File: config.mk
export PLATFORM = ihp-sg13g2
export DESIGN_NAME = mem_port_ctrl
export DESIGN_NICKNAME = d
export VERILOG_FILES = /design/src/rtl/mem_port_ctrl.sv
export SDC_FILE = /design/constraint.sdc
export NUM_CORES = 1
export LEC_CHECK = 0
export ABC_AREA = 1
export BUFFER_PORTS_ARGS = -buffer_cell sg13g2_buf_2
export CELL_PAD_IN_SITES_DETAIL_PLACEMENT = 0
export CELL_PAD_IN_SITES_GLOBAL_PLACEMENT = 2
export CORE_MARGIN = 22
export CORE_UTILIZATION = 36
export CTS_CLUSTER_DIAMETER = 40
export DETAILED_ROUTE_END_ITERATION = 6
export GPL_TIMING_DRIVEN = 0
export PLACE_DENSITY = 0.91
export SLEW_MARGIN = 25
export SYNTH_ARGS = -nofsm -noshare
export SYNTH_HDL_FRONTEND = slang
export SYNTH_SLANG_ARGS = --single-unit
File: constraint.sdc
create_clock -name i_clk -period 2.8 [get_ports i_clk]
set_clock_uncertainty 0.1 [all_clocks]
set_input_delay 0.14 -clock i_clk [delete_from_list [all_inputs] [get_ports i_clk]]
set_output_delay 0.14 -clock i_clk [all_outputs]
set_load 0.02 [all_outputs]
File: src/rtl/mem_port_ctrl.sv
// Single-request memory responder: word/half/byte loads and stores on a little-endian byte space, RMW for sub-word stores.
// States: IDLE wait req | CHECK alignment test | RD_WAIT RAM read | MERGE patch sub-word | WR write word | DONE ack pulse
module mem_port_ctrl #(
    parameter int MEM_LAT = 1
) (
    input  logic        i_clk,
    input  logic        i_reset,
    input  logic        i_req,
    input  logic        i_we,
    input  logic [1:0]  i_size,
    input  logic [31:0] i_addr,
    input  logic [31:0] i_wdata,
    output logic        o_ack,
    output logic [31:0] o_rdata,
    output logic        o_addr_err,
    output logic        o_busy,
    output logic [31:0] o_mem_addr,
    output logic        o_mem_wr,
    output logic [31:0] o_mem_wdata,
    input  logic [31:0] i_mem_rdata
);

    typedef enum logic [2:0] {
        S_IDLE, S_CHECK, S_RD_WAIT, S_MERGE, S_WR, S_DONE
    } state_t;

    localparam logic [2:0] LAT = 3'(MEM_LAT);

    state_t      r_state, w_next;
    logic        r_we;
    logic [1:0]  r_size;
    logic [31:0] r_addr;
    logic [31:0] r_wdata;
    logic        r_err;
    logic [2:0]  r_cnt;
    logic [31:0] r_word;
    logic [31:0] r_rdata;

    logic        w_misaligned;
    logic        w_word_store;
    logic        w_cnt_zero;
    logic [31:0] w_load_val;
    logic [31:0] w_merged;

    assign w_misaligned = ((r_size == 2'b01) && r_addr[0]) ||
                          (r_size[1] && (r_addr[1:0] != 2'b00));
    assign w_word_store = r_we && r_size[1];
    assign w_cnt_zero   = (r_cnt == 3'd0);

    always_comb begin
        w_next = r_state;
        case (r_state)
            S_IDLE:    if (i_req) w_next = S_CHECK;
            S_CHECK: begin
                if (w_misaligned)      w_next = S_DONE;
                else if (w_word_store) w_next = S_WR;
                else                   w_next = S_RD_WAIT;
            end
            S_RD_WAIT: if (w_cnt_zero) w_next = r_we ? S_MERGE : S_DONE;
            S_MERGE:   w_next = S_WR;
            S_WR:      w_next = S_DONE;
            S_DONE:    w_next = S_IDLE;
            default:   w_next = S_IDLE;
        endcase
    end

    // Load extraction: size 11 behaves as a word.
    always_comb begin
        w_load_val = i_mem_rdata;
        case (r_size)
            2'b00:   w_load_val = {24'b0, i_mem_rdata[{r_addr[1:0], 3'b000} +: 8]};
            2'b01:   w_load_val = {16'b0, i_mem_rdata[{r_addr[1], 4'b0000} +: 16]};
            default: w_load_val = i_mem_rdata;
        endcase
    end

    always_comb begin
        w_merged = r_word;
        if (r_size == 2'b00)
            w_merged[{r_addr[1:0], 3'b000} +: 8] = r_wdata[7:0];
        else if (r_size == 2'b01)
            w_merged[{r_addr[1], 4'b0000} +: 16] = r_wdata[15:0];
    end

    always_ff @(posedge i_clk) begin
        if (i_reset) begin
            r_state <= S_IDLE;
            r_we    <= 1'b0;
            r_size  <= 2'b00;
            r_addr  <= 32'b0;
            r_wdata <= 32'b0;
            r_err   <= 1'b0;
            r_cnt   <= 3'd0;
            r_word  <= 32'b0;
            r_rdata <= 32'b0;
        end else begin
            r_state <= w_next;
            case (r_state)
                S_IDLE: begin
                    if (i_req) begin
                        r_we    <= i_we;
                        r_size  <= i_size;
                        r_addr  <= i_addr;
                        r_wdata <= i_wdata;
                    end
                end
                S_CHECK: begin
                    r_err <= w_misaligned;
                    r_cnt <= LAT;
                    if (w_word_store) r_word <= r_wdata;
                end
                S_RD_WAIT: begin
                    if (w_cnt_zero) begin
                        r_word <= i_mem_rdata;
                        if (!r_we) r_rdata <= w_load_val;
                    end else begin
                        r_cnt <= r_cnt - 3'd1;
                    end
                end
                S_MERGE: r_word <= w_merged;
                default: ;
            endcase
        end
    end

    assign o_ack       = (r_state == S_DONE);
    assign o_addr_err  = (r_state == S_DONE) && r_err;
    assign o_busy      = (r_state != S_IDLE);
    assign o_mem_wr    = (r_state == S_WR);
    assign o_mem_addr  = {r_addr[31:2], 2'b00};
    assign o_mem_wdata = r_word;
    assign o_rdata     = r_rdata;

endmodule
==> impl_metrics.ini, run 1 <==
[run_status]
outcome = complete, but fails checks
violations = max-fanout violations

[setup_path]
critical_path_class = flop to flop
startpoint_type = flop
cp.required_ns = 2.94
worstPathArrival_ns = 2.19
critPathMaxFanout = 8
end_kind = flop

[floorplanning]
io_pins = 202
die_w_um = 235.7
dieArea_sq_um = 55530
taps = 0
initial_utilization = 0.3653
die_h_um = 235.7
core_area_sq_um = 36200
num_rows = 50

[layout]
regArea_sq_um = 6760
drive_gt1_frac = 0.1992
multiInputGateArea_sq_um = 5162
area_delta_synth_final_pct = 48.86
antennaDiodeCount = 0
fill_cells = 2103
nets = 1575
final_cells = 1481
fin_util = 0.5438

[route]
wl_metal4_um = 1613
metal2Wirelength_um = 21090
avgRoutedWirePerCell_um = 28.43
drc = 0
metal3_length_um = 19400
drt_iter0_drc = 463
wl_um = 42100
first_pass_iters = 4
vias = 8034
detail_route.vias_per_cell = 5.425
drtAntennaViolNets = 0

[flow_run]
maxCapViolations = 0

[clock_network]
h-tree-depth = 5
cts_buffers = 49
cts_tree = built
cts_buffer_depth = 3
clkTransAtPathRegs_ns = 0.02
postCtsSetupBuffers = 0
clock-root-buffer = buf_8
cts_sinks = 138
clk_latency_ns = 0.38

[synth]
synth_flop_cell = dfrbpq_1
synth_cells = 925
synth_top_area_cell = dfrbpq_1
yosys.area.top_type_share = 0.5113
syn_avg_cell_area_sq_um = 14.30
yosysMostFrequentCell = nand2_1
yosys_warnings = 1
yosys-top-cells-area = dfrbpq_1 51%, a21oi_1 9.4%, o21ai_1 8.9%
synth_seq_area_share = 0.5113
ys_types = 24
synthTopCellsByCount = 153 x nand2_1, 138 x dfrbpq_1, 137 x a21oi_1, 129 x o21ai_1, 85 x inv_1
synthesis.area_sq_um = 13220
synth-seq-cells = 138

[pwr]
clkPwrFrac = 0.306
power_switching_share = 0.2798
seqPwrFrac = 0.436
power.share.combinational = 0.259
leakage_nw = 1156
p_total_w = 0.008023
vdd_drop_max_v = 0.01119
internal_power_w = 0.005777
netSwitchingPower_w = 0.002245
power_density_nw_per_um2 = 407.6

[sta]
finalCritPeriodShare = 0.7329
finalMaxSlewViolations = 0
fmax_ghz = 0.4873
final-setup-viol-count = 0
max_slew.worst_pin.slew_ns = 0.5098
timing.setup.tns_ns = 0
drv_fanout = 1
fin_crit_ns = 2.052
rsz0062_at_grt = false
max-slew-margin-rel = 0.7967
whs_ns = 0.1814
hold_violations = 0

[global_route]
antenna_found_initial = 0
grt_start_max_net_pins = 17
grt.total_usage = 0.09982
grt_overflow_total = 0
grt_pass1_wl_um = 60560
grt_pass1_vias = 8299

[place]
port_buffers = 199
gp_congestion = 0.5755
dp.cells = 1319
dpl.hpwl_um = 33460

[hold_path]
hold_class = flop to flop
[final timing paths]
path,start,end,slack (ns),depth (start not counted)
hold / removal,r_addr[10],r_addr[10],0.18,2
setup / recovery,r_size[1],o_rdata[0],0.75,13
hold reg to reg,r_addr[10],r_addr[10],0.18,2
setup reg to reg,r_size[1],o_rdata[0],0.75,13
[repair_timing]
item | in CTS | in global routing
gates resized for setup | 0 | 0
hold endpoints to repair | 108 | 0
hold buffers | 103 | 0
[cell usage in the layout, fill, tap and decap left out, types with 2 or more instances in the layout]
| master | count |
|---|---|
| buf_2 | 219 |
| nand2_1 | 153 |
| dfrbpq_1 | 138 |
| tiehi | 138 |
| a21oi_1 | 137 |
| o21ai_1 | 129 |
| buf_1 | 116 |
| dlygate4sd3_1 | 103 |
| inv_1 | 95 |
| nor2_1 | 83 |
| buf_8 | 37 |
| nand3_1 | 31 |
| a22oi_1 | 27 |
| nor3_1 | 23 |
| buf_16 | 16 |
| nor2_2 | 8 |
| nand2b_1 | 7 |
| buf_4 | 6 |
| nand2_2 | 4 |
| inv_2 | 3 |
| and2_1 | 2 |
| tielo | 2 |
[metrics by stage]
stage / area (sq um) / setup slack [ns]
3_3_place_gp: 16030 / 1.290
3_5_place_dp: 16440 / 1.019
6_report: 19680 / 0.7479
2_1_floorplan: 14220 / 1.675
5_1_grt: 19680 / 0.5951
4_1_cts: 19680 / 0.7802
[worst max-delay path: stages, from the launching register on]
cell           delay [ns]
dfrbpq_1             0.23
nor2_1               0.06
buf_4                0.08
buf_1                0.15
nand2_1              0.06
buf_2                0.08
buf_1                0.21
inv_1                0.14
nor2_2               0.16
nand2_1              0.09
nand2_1              0.07
a21oi_1              0.04
dlygate4sd3_1        0.39
a21oi_1              0.07
[cell type report]
| type | count | area share |
|---|---|---|
| buffer | 89 | 0.04019 |
| clock buffer | 49 | 0.07641 |
| clock inverter | 10 | 0.002765 |
| inverter | 89 | 0.02516 |
| multi-input combinational | 607 | 0.2622 |
| sequential | 138 | 0.3434 |
| tie | 140 | 0.05162 |
| timing repair buffer | 359 | 0.1982 |
[kinds of logic (layout without fill, tap and decap cells)]
family / Yosys count / in the layout / synth area share
AND/OR/NAND/NOR: 314 / 314 / 0.1857
AO/OA/AOI/OAI: 293 / 293 / 0.2047
buffers and inverters: 178 / 596 / 0.09729
flip-flops: 138 / 138 / 0.5113
other: 2 / 140 / 0.001098
[sequential cells by signal (all words and copies together) (netlist names)]
register	cells
o_mem_wdata	32
o_rdata	32
r_addr	32
r_size	2
r_cnt	3
r_err	1
r_wdata	32
r_state	3
r_we	1
[layer usage]
layer / track usage / share of wire
Metal2: 0.2395 / 0.50
Metal3: 0.1656 / 0.46
Metal4: 0.002150 / 0.038
Metal5: 0 / 0
[power groups by stage]
stage	combinational, W	clock (W)	sequential, W
5_1_grt	0.00228	0.00257	0.00354
2_1_floorplan	0.00110	0	0.00354
4_1_cts	0.00207	0.00248	0.00350
3_3_place_gp	0.00187	0	0.00351
6_report	0.00208	0.00245	0.00350
3_5_place_dp	0.00197	0	0.00352
Note: power is estimated with default switching activity, not from simulation.
==> run 2, diff against run 1 <==
--- a/config.mk
+++ b/config.mk
@@ -10,11 +10,11 @@
 export CELL_PAD_IN_SITES_DETAIL_PLACEMENT = 0
 export CELL_PAD_IN_SITES_GLOBAL_PLACEMENT = 2
 export CORE_MARGIN = 22
-export CORE_UTILIZATION = 36
+export CORE_UTILIZATION = 30
 export CTS_CLUSTER_DIAMETER = 40
 export DETAILED_ROUTE_END_ITERATION = 6
 export GPL_TIMING_DRIVEN = 0
-export PLACE_DENSITY = 0.91
+export PLACE_DENSITY = 0.81
 export SLEW_MARGIN = 25
 export SYNTH_ARGS = -nofsm -noshare
 export SYNTH_HDL_FRONTEND = slang
==> constraint.sdc (replaced) <==
create_clock -name i_clk -period 1.81 [get_ports i_clk]
set_clock_uncertainty 0.1 [all_clocks]
set_input_delay 0.0905 -clock i_clk [delete_from_list [all_inputs] [get_ports i_clk]]
set_output_delay 0.0905 -clock i_clk [all_outputs]
set_load 0.02 [all_outputs]
==> impl_metrics.ini, run 2 (synthesis results as in run 1) <==
[run_status]
outcome = complete, but fails checks
violations = max-fanout violations

[global_route]
antenna_found_initial = 0
grt_pass1_vias = 8239
grt_overflow_total = 0
grt.total_usage = 0.08879
grt_pass1_wl_um = 62780
grt_start_max_net_pins = 17

[setup_path]
critPathMostFrequentCell = buf_2
cp_slowest_stage_delay_ns = 0.23
reg2reg_from = r_size[1]
critical_path.cell_chain = nor2_1 > buf_4 > buf_2 > nand2_1 > buf_2 > buf_2 > nand2_2 > buf_2 > inv_2 > nor2_1 > nor3_1 > nor3_1 > nor2_1
cp.required_ns = 1.96
critPathMaxFanout = 8
r2r_end = o_mem_wdata[21]
worstPathArrival_ns = 1.82
cp_slowest_cell = dfrbpq_1
end_kind = flop
startpoint_type = flop
ff2ff_path_depth = 13
r2r_slack_ns = 0.14
critical_path_class = flop to flop

[clock_network]
clock-root-buffer = buf_8
clkTransAtPathRegs_ns = 0.02
cts_tree = built
cts_buffer_depth = 3
h-tree-depth = 5
cts_buffers = 49
clk_latency_ns = 0.37
cts_sinks = 138

[route]
drt_iter0_drc = 445
drtAntennaViolNets = 0
avgRoutedWirePerCell_um = 29.28
detail_route.vias_per_cell = 5.301
wl_um = 43390
vias = 7856
drc = 0
first_pass_iters = 4

[pwr]
seqPwrFrac = 0.434
leakage_nw = 1604
power_switching_share = 0.2803
netSwitchingPower_w = 0.003487
power_density_nw_per_um2 = 631.1
vdd_drop_max_v = 0.01582
internal_power_w = 0.008950
clkPwrFrac = 0.305
power.share.combinational = 0.261

[sta]
fin_ws_ns = 0.1389
hold_violations = 0
max_slew.worst_pin.slew_ns = 0.4954
drv_fanout = 1
fmax_ghz = 0.5984
rsz0062_at_grt = false
finalCritPeriodShare = 0.9233
fin_crit_ns = 1.671
final-setup-viol-count = 0
max-slew-margin-rel = 0.8024
finalMaxSlewViolations = 0

[flow_run]
maxCapViolations = 0

[floorplanning]
io_pins = 202
initial_utilization = 0.3032
taps = 0
num_rows = 55
die_h_um = 253.9
core_area_sq_um = 43610
dieArea_sq_um = 64490
die_w_um = 253.9

[layout]
drive_gt1_frac = 0.2031
antennaDiodeCount = 0
final_common_cell = buf_2
nets = 1576
design_area_sq_um = 19710
area_delta_synth_final_pct = 49.05
final_cell_mix = 223 x buf_2, 153 x nand2_1, 138 x dfrbpq_1, 138 x tiehi, 137 x a21oi_1
fin_util = 0.4520

[place]
port_buffers = 199
dpl.hpwl_um = 35170
gp_congestion = 0.5687
post-place-ws_ns = -0.05280
place_area_sq_um = 16440

[hold_path]
min_to = r_addr[5]
hp-start = r_addr[5]
hold_class = flop to flop
holdPathStages = 2
## run 2: cell count changes in the layout (fill, tap and decap cells not counted)
| cell | delta |
|---|---|
| buf_1 | -4 |
| buf_2 | +4 |
| buf_4 | +1 |
| nor2_1 | -1 |
| nor2_2 | +1 |
## run 2: final cells by class
type                    count  area (sq um)
clock inverters            10         54.43
fillers                  2757         23900
flip-flops and latches    138          6760
clock buffers              49          1504
inverters                  89         495.3
multi-input cells         607          5166
plain buffers              89         796.5
repair buffers            360          3917
tie cells                 140          1016
## run 2: timing repair
item                                    CTS  global route
resized for setup                         1             6
pin swaps                                 0             1
endpoints found under the hold margin   123             0
endpoints found under the setup margin    8            31
gates cloned                              0             0
setup buffers                             0             1
hold buffers                            103             0
## run 2: worst max-delay path, delay by kind of cell (launching register included)
family | cells | cell delay, ns
buf+inv | 6 | 0.71
simple gates | 7 | 0.52
flops | 1 | 0.23
## run 2: layer usage
metal	track usage	part of all wire	routed length (um)	up-vias
Metal1	-	-	-	4103
Metal2	0.2083	0.49	21150	3538
Metal3	0.1510	0.47	20400	210
Metal4	0.001689	0.040	1753	5
Metal5	0	0.0020	85	-
## run 2: power by group through the flow
| stage | Clock (W) | Sequential [W] | Combinational [W] |
|---|---|---|---|
| after global routing | 0.00400 | 0.00547 | 0.00359 |
| after CTS | 0.00383 | 0.00541 | 0.00325 |
| after global placement | 0 | 0.00543 | 0.00294 |
| after detailed placement | 0 | 0.00544 | 0.00309 |
| final | 0.00379 | 0.00540 | 0.00324 |
| after floorplan | 0 | 0.00548 | 0.00170 |
## run 2: worst max path at each step
stage,startpoint,depth (start not counted),end
3_3_place_gp,i_reset,6,r_cnt[2]
2_1_floorplan,r_state[0],9,o_mem_wdata[29]
5_1_grt,r_state[1],14,o_mem_wdata[9]
4_1_cts,r_size[1],13,o_mem_wdata[21]
3_5_place_dp,r_size[1],13,o_mem_wdata[21]
6_report,r_size[1],13,o_mem_wdata[21]
## run 2: through the flow
| step | TNS (ns) | std cells | power (W) | hold slack [ns] |
|---|---|---|---|---|
| CTS | 0 | 1481 | 0.01249 | 0.1580 |
| finish | 0 | 1482 | 0.01244 | 0.1808 |
| global route | 0 | 1482 | 0.01305 | 0.1553 |
| floorplan | 0 | 1063 | 0.007176 | 0.1070 |
| global placement | 0 | 1262 | 0.008374 | 0.1735 |
| detailed placement | -0.1904 | 1319 | 0.008528 | 0.1752 |
==> run 3, diff against run 2 <==
--- a/config.mk
+++ b/config.mk
@@ -9,12 +9,11 @@
 export BUFFER_PORTS_ARGS = -buffer_cell sg13g2_buf_2
 export CELL_PAD_IN_SITES_DETAIL_PLACEMENT = 0
 export CELL_PAD_IN_SITES_GLOBAL_PLACEMENT = 2
-export CORE_MARGIN = 22
-export CORE_UTILIZATION = 30
+export CORE_UTILIZATION = 33
 export CTS_CLUSTER_DIAMETER = 40
 export DETAILED_ROUTE_END_ITERATION = 6
 export GPL_TIMING_DRIVEN = 0
-export PLACE_DENSITY = 0.81
+export PLACE_DENSITY = 0.85
 export SLEW_MARGIN = 25
 export SYNTH_ARGS = -nofsm -noshare
 export SYNTH_HDL_FRONTEND = slang
==> constraint.sdc (replaced) <==
create_clock -name i_clk -period 1.8 [get_ports i_clk]
set_clock_uncertainty 0.1 [all_clocks]
set_input_delay 0.09 -clock i_clk [delete_from_list [all_inputs] [get_ports i_clk]]
set_output_delay 0.09 -clock i_clk [all_outputs]
set_load 0.02 [all_outputs]
==> impl_metrics.ini, run 3 (synthesis results as in run 1) <==
[run_status]
outcome = complete, but fails checks
violations = max-fanout violations

[floorplanning]
io_pins = 202
taps = 0
dieArea_sq_um = 55310
core_area_sq_um = 39250
num_rows = 52
die_h_um = 235.2
die_w_um = 235.2
initial_utilization = 0.3369

[global_route]
grt_start_max_net_pins = 17
grt_overflow_total = 0
grt.total_usage = 0.1004
grt_pass1_wl_um = 60930
antenna_found_initial = 0
grt_pass1_vias = 8249

[clock_network]
cts_sinks = 138
h-tree-depth = 5
clk_latency_ns = 0.38
cts_buffer_depth = 3
cts_tree = built
cts_buffers = 49
clkTransAtPathRegs_ns = 0.02
clock-root-buffer = buf_8

[layout]
fill_cells = 2384
final_common_cell = buf_2
multiInputGateArea_sq_um = 5162
regArea_sq_um = 6760
nets = 1574
final_cell_mix = 227 x buf_2, 153 x nand2_1, 138 x dfrbpq_1, 138 x tiehi, 137 x a21oi_1
fin_util = 0.5012
area_delta_synth_final_pct = 48.78
drive_gt1_frac = 0.2047
antennaDiodeCount = 0

[sta]
fin_crit_ns = 1.697
fmax_ghz = 0.5894
max-slew-margin-rel = 0.8196
hold_violations = 0
timing.setup.tns_ns = 0
rsz0062_at_grt = false
drv_fanout = 1
finalMaxSlewViolations = 0
fin_ws_ns = 0.1033
max_slew.worst_pin.slew_ns = 0.4524
final-setup-viol-count = 0
finalCritPeriodShare = 0.9426

[pwr]
p_total_w = 0.01250
power_density_nw_per_um2 = 635.6
leakage_nw = 1341
vdd_drop_max_v = 0.01655

[route]
wl_metal4_um = 1533
detail_route.vias_per_cell = 5.367
drc = 0
vias = 7943
first_pass_iters = 4
wl_um = 42310
drt_iter0_drc = 485
drtAntennaViolNets = 0
metal3_length_um = 19390
metal2Wirelength_um = 21390
avgRoutedWirePerCell_um = 28.59

[place]
dpl.hpwl_um = 33640
gp_congestion = 0.5585
post-place-ws_ns = -0.01529
port_buffers = 199

[setup_path]
worstPathArrival_ns = 1.85
end_kind = flop
cp.required_ns = 1.96
critical_path_class = flop to flop
critPathMaxFanout = 8
startpoint_type = flop

[hold_path]
hold_class = flop to flop

[flow_run]
maxCapViolations = 0
## run 3: worst max-delay path: stages (launching register included)
cell	delay, ns
dfrbpq_1	0.17
buf_4	0.10
inv_1	0.03
nor2_1	0.13
nand2_2	0.17
nor2_1	0.12
nor2_1	0.08
nand2_2	0.07
inv_4	0.04
buf_2	0.13
buf_8	0.10
buf_1	0.15
o21ai_1	0.14
nor2_1	0.05
## run 3: final cells by class
type / count / area share
sequential: 138 / 0.3436
multi-input combinational: 607 / 0.2624
timing repair buffer: 358 / 0.1977
clock buffer: 49 / 0.07646
tie: 140 / 0.05165
buffer: 89 / 0.04021
inverter: 89 / 0.02518
clock inverter: 10 / 0.002767
## run 3: final timing paths
path	from	endpoint	slack, ns	depth (start not counted)
worst max-delay path	r_state[1]	o_mem_wdata[23]	0.10	13
worst min-delay path	r_addr[6]	r_addr[6]	0.18	2
worst max register to register	r_state[1]	o_mem_wdata[23]	0.10	13
worst min register to register	r_addr[6]	r_addr[6]	0.18	2
## run 3: power by group
| group | internal (W) | total [W] | switching [W] |
|---|---|---|---|
| Sequential | 0.00510 | 0.00543 | 0.000332 |
| Combinational | 0.00124 | 0.00325 | 0.00201 |
| Clock | 0.00265 | 0.00382 | 0.00117 |
| Total | 0.00899 | 0.0125 | 0.00351 |
## run 3: metrics by stage
stage / hold WS [ns] / std cells / area [sq um]
6_report: 0.1828 / 1480 / 19670
5_1_grt: 0.1510 / 1480 / 19670
3_3_place_gp: 0.1736 / 1262 / 16030
3_5_place_dp: 0.1779 / 1319 / 16440
4_1_cts: 0.1586 / 1479 / 19650
2_1_floorplan: 0.1065 / 1063 / 14220
## run 3: routing by layer
metal / up-vias / GRT usage / share of wire
Metal1: 4092 / - / -
Metal2: 3668 / 0.2411 / 0.51
Metal3: 183 / 0.1661 / 0.46
Metal4: 0 / 0.001575 / 0.036
Metal5: - / 0 / 0
## run 3: repair_timing
| item | 4_1_cts | 5_1_grt |
|---|---|---|
| setup endpoints to repair | 8 | 54 |
| setup buffers | 0 | 1 |
| hold endpoints to repair | 125 | 0 |
| resized for setup | 1 | 7 |
| pin swaps | 0 | 1 |
| hold buffers | 101 | 0 |
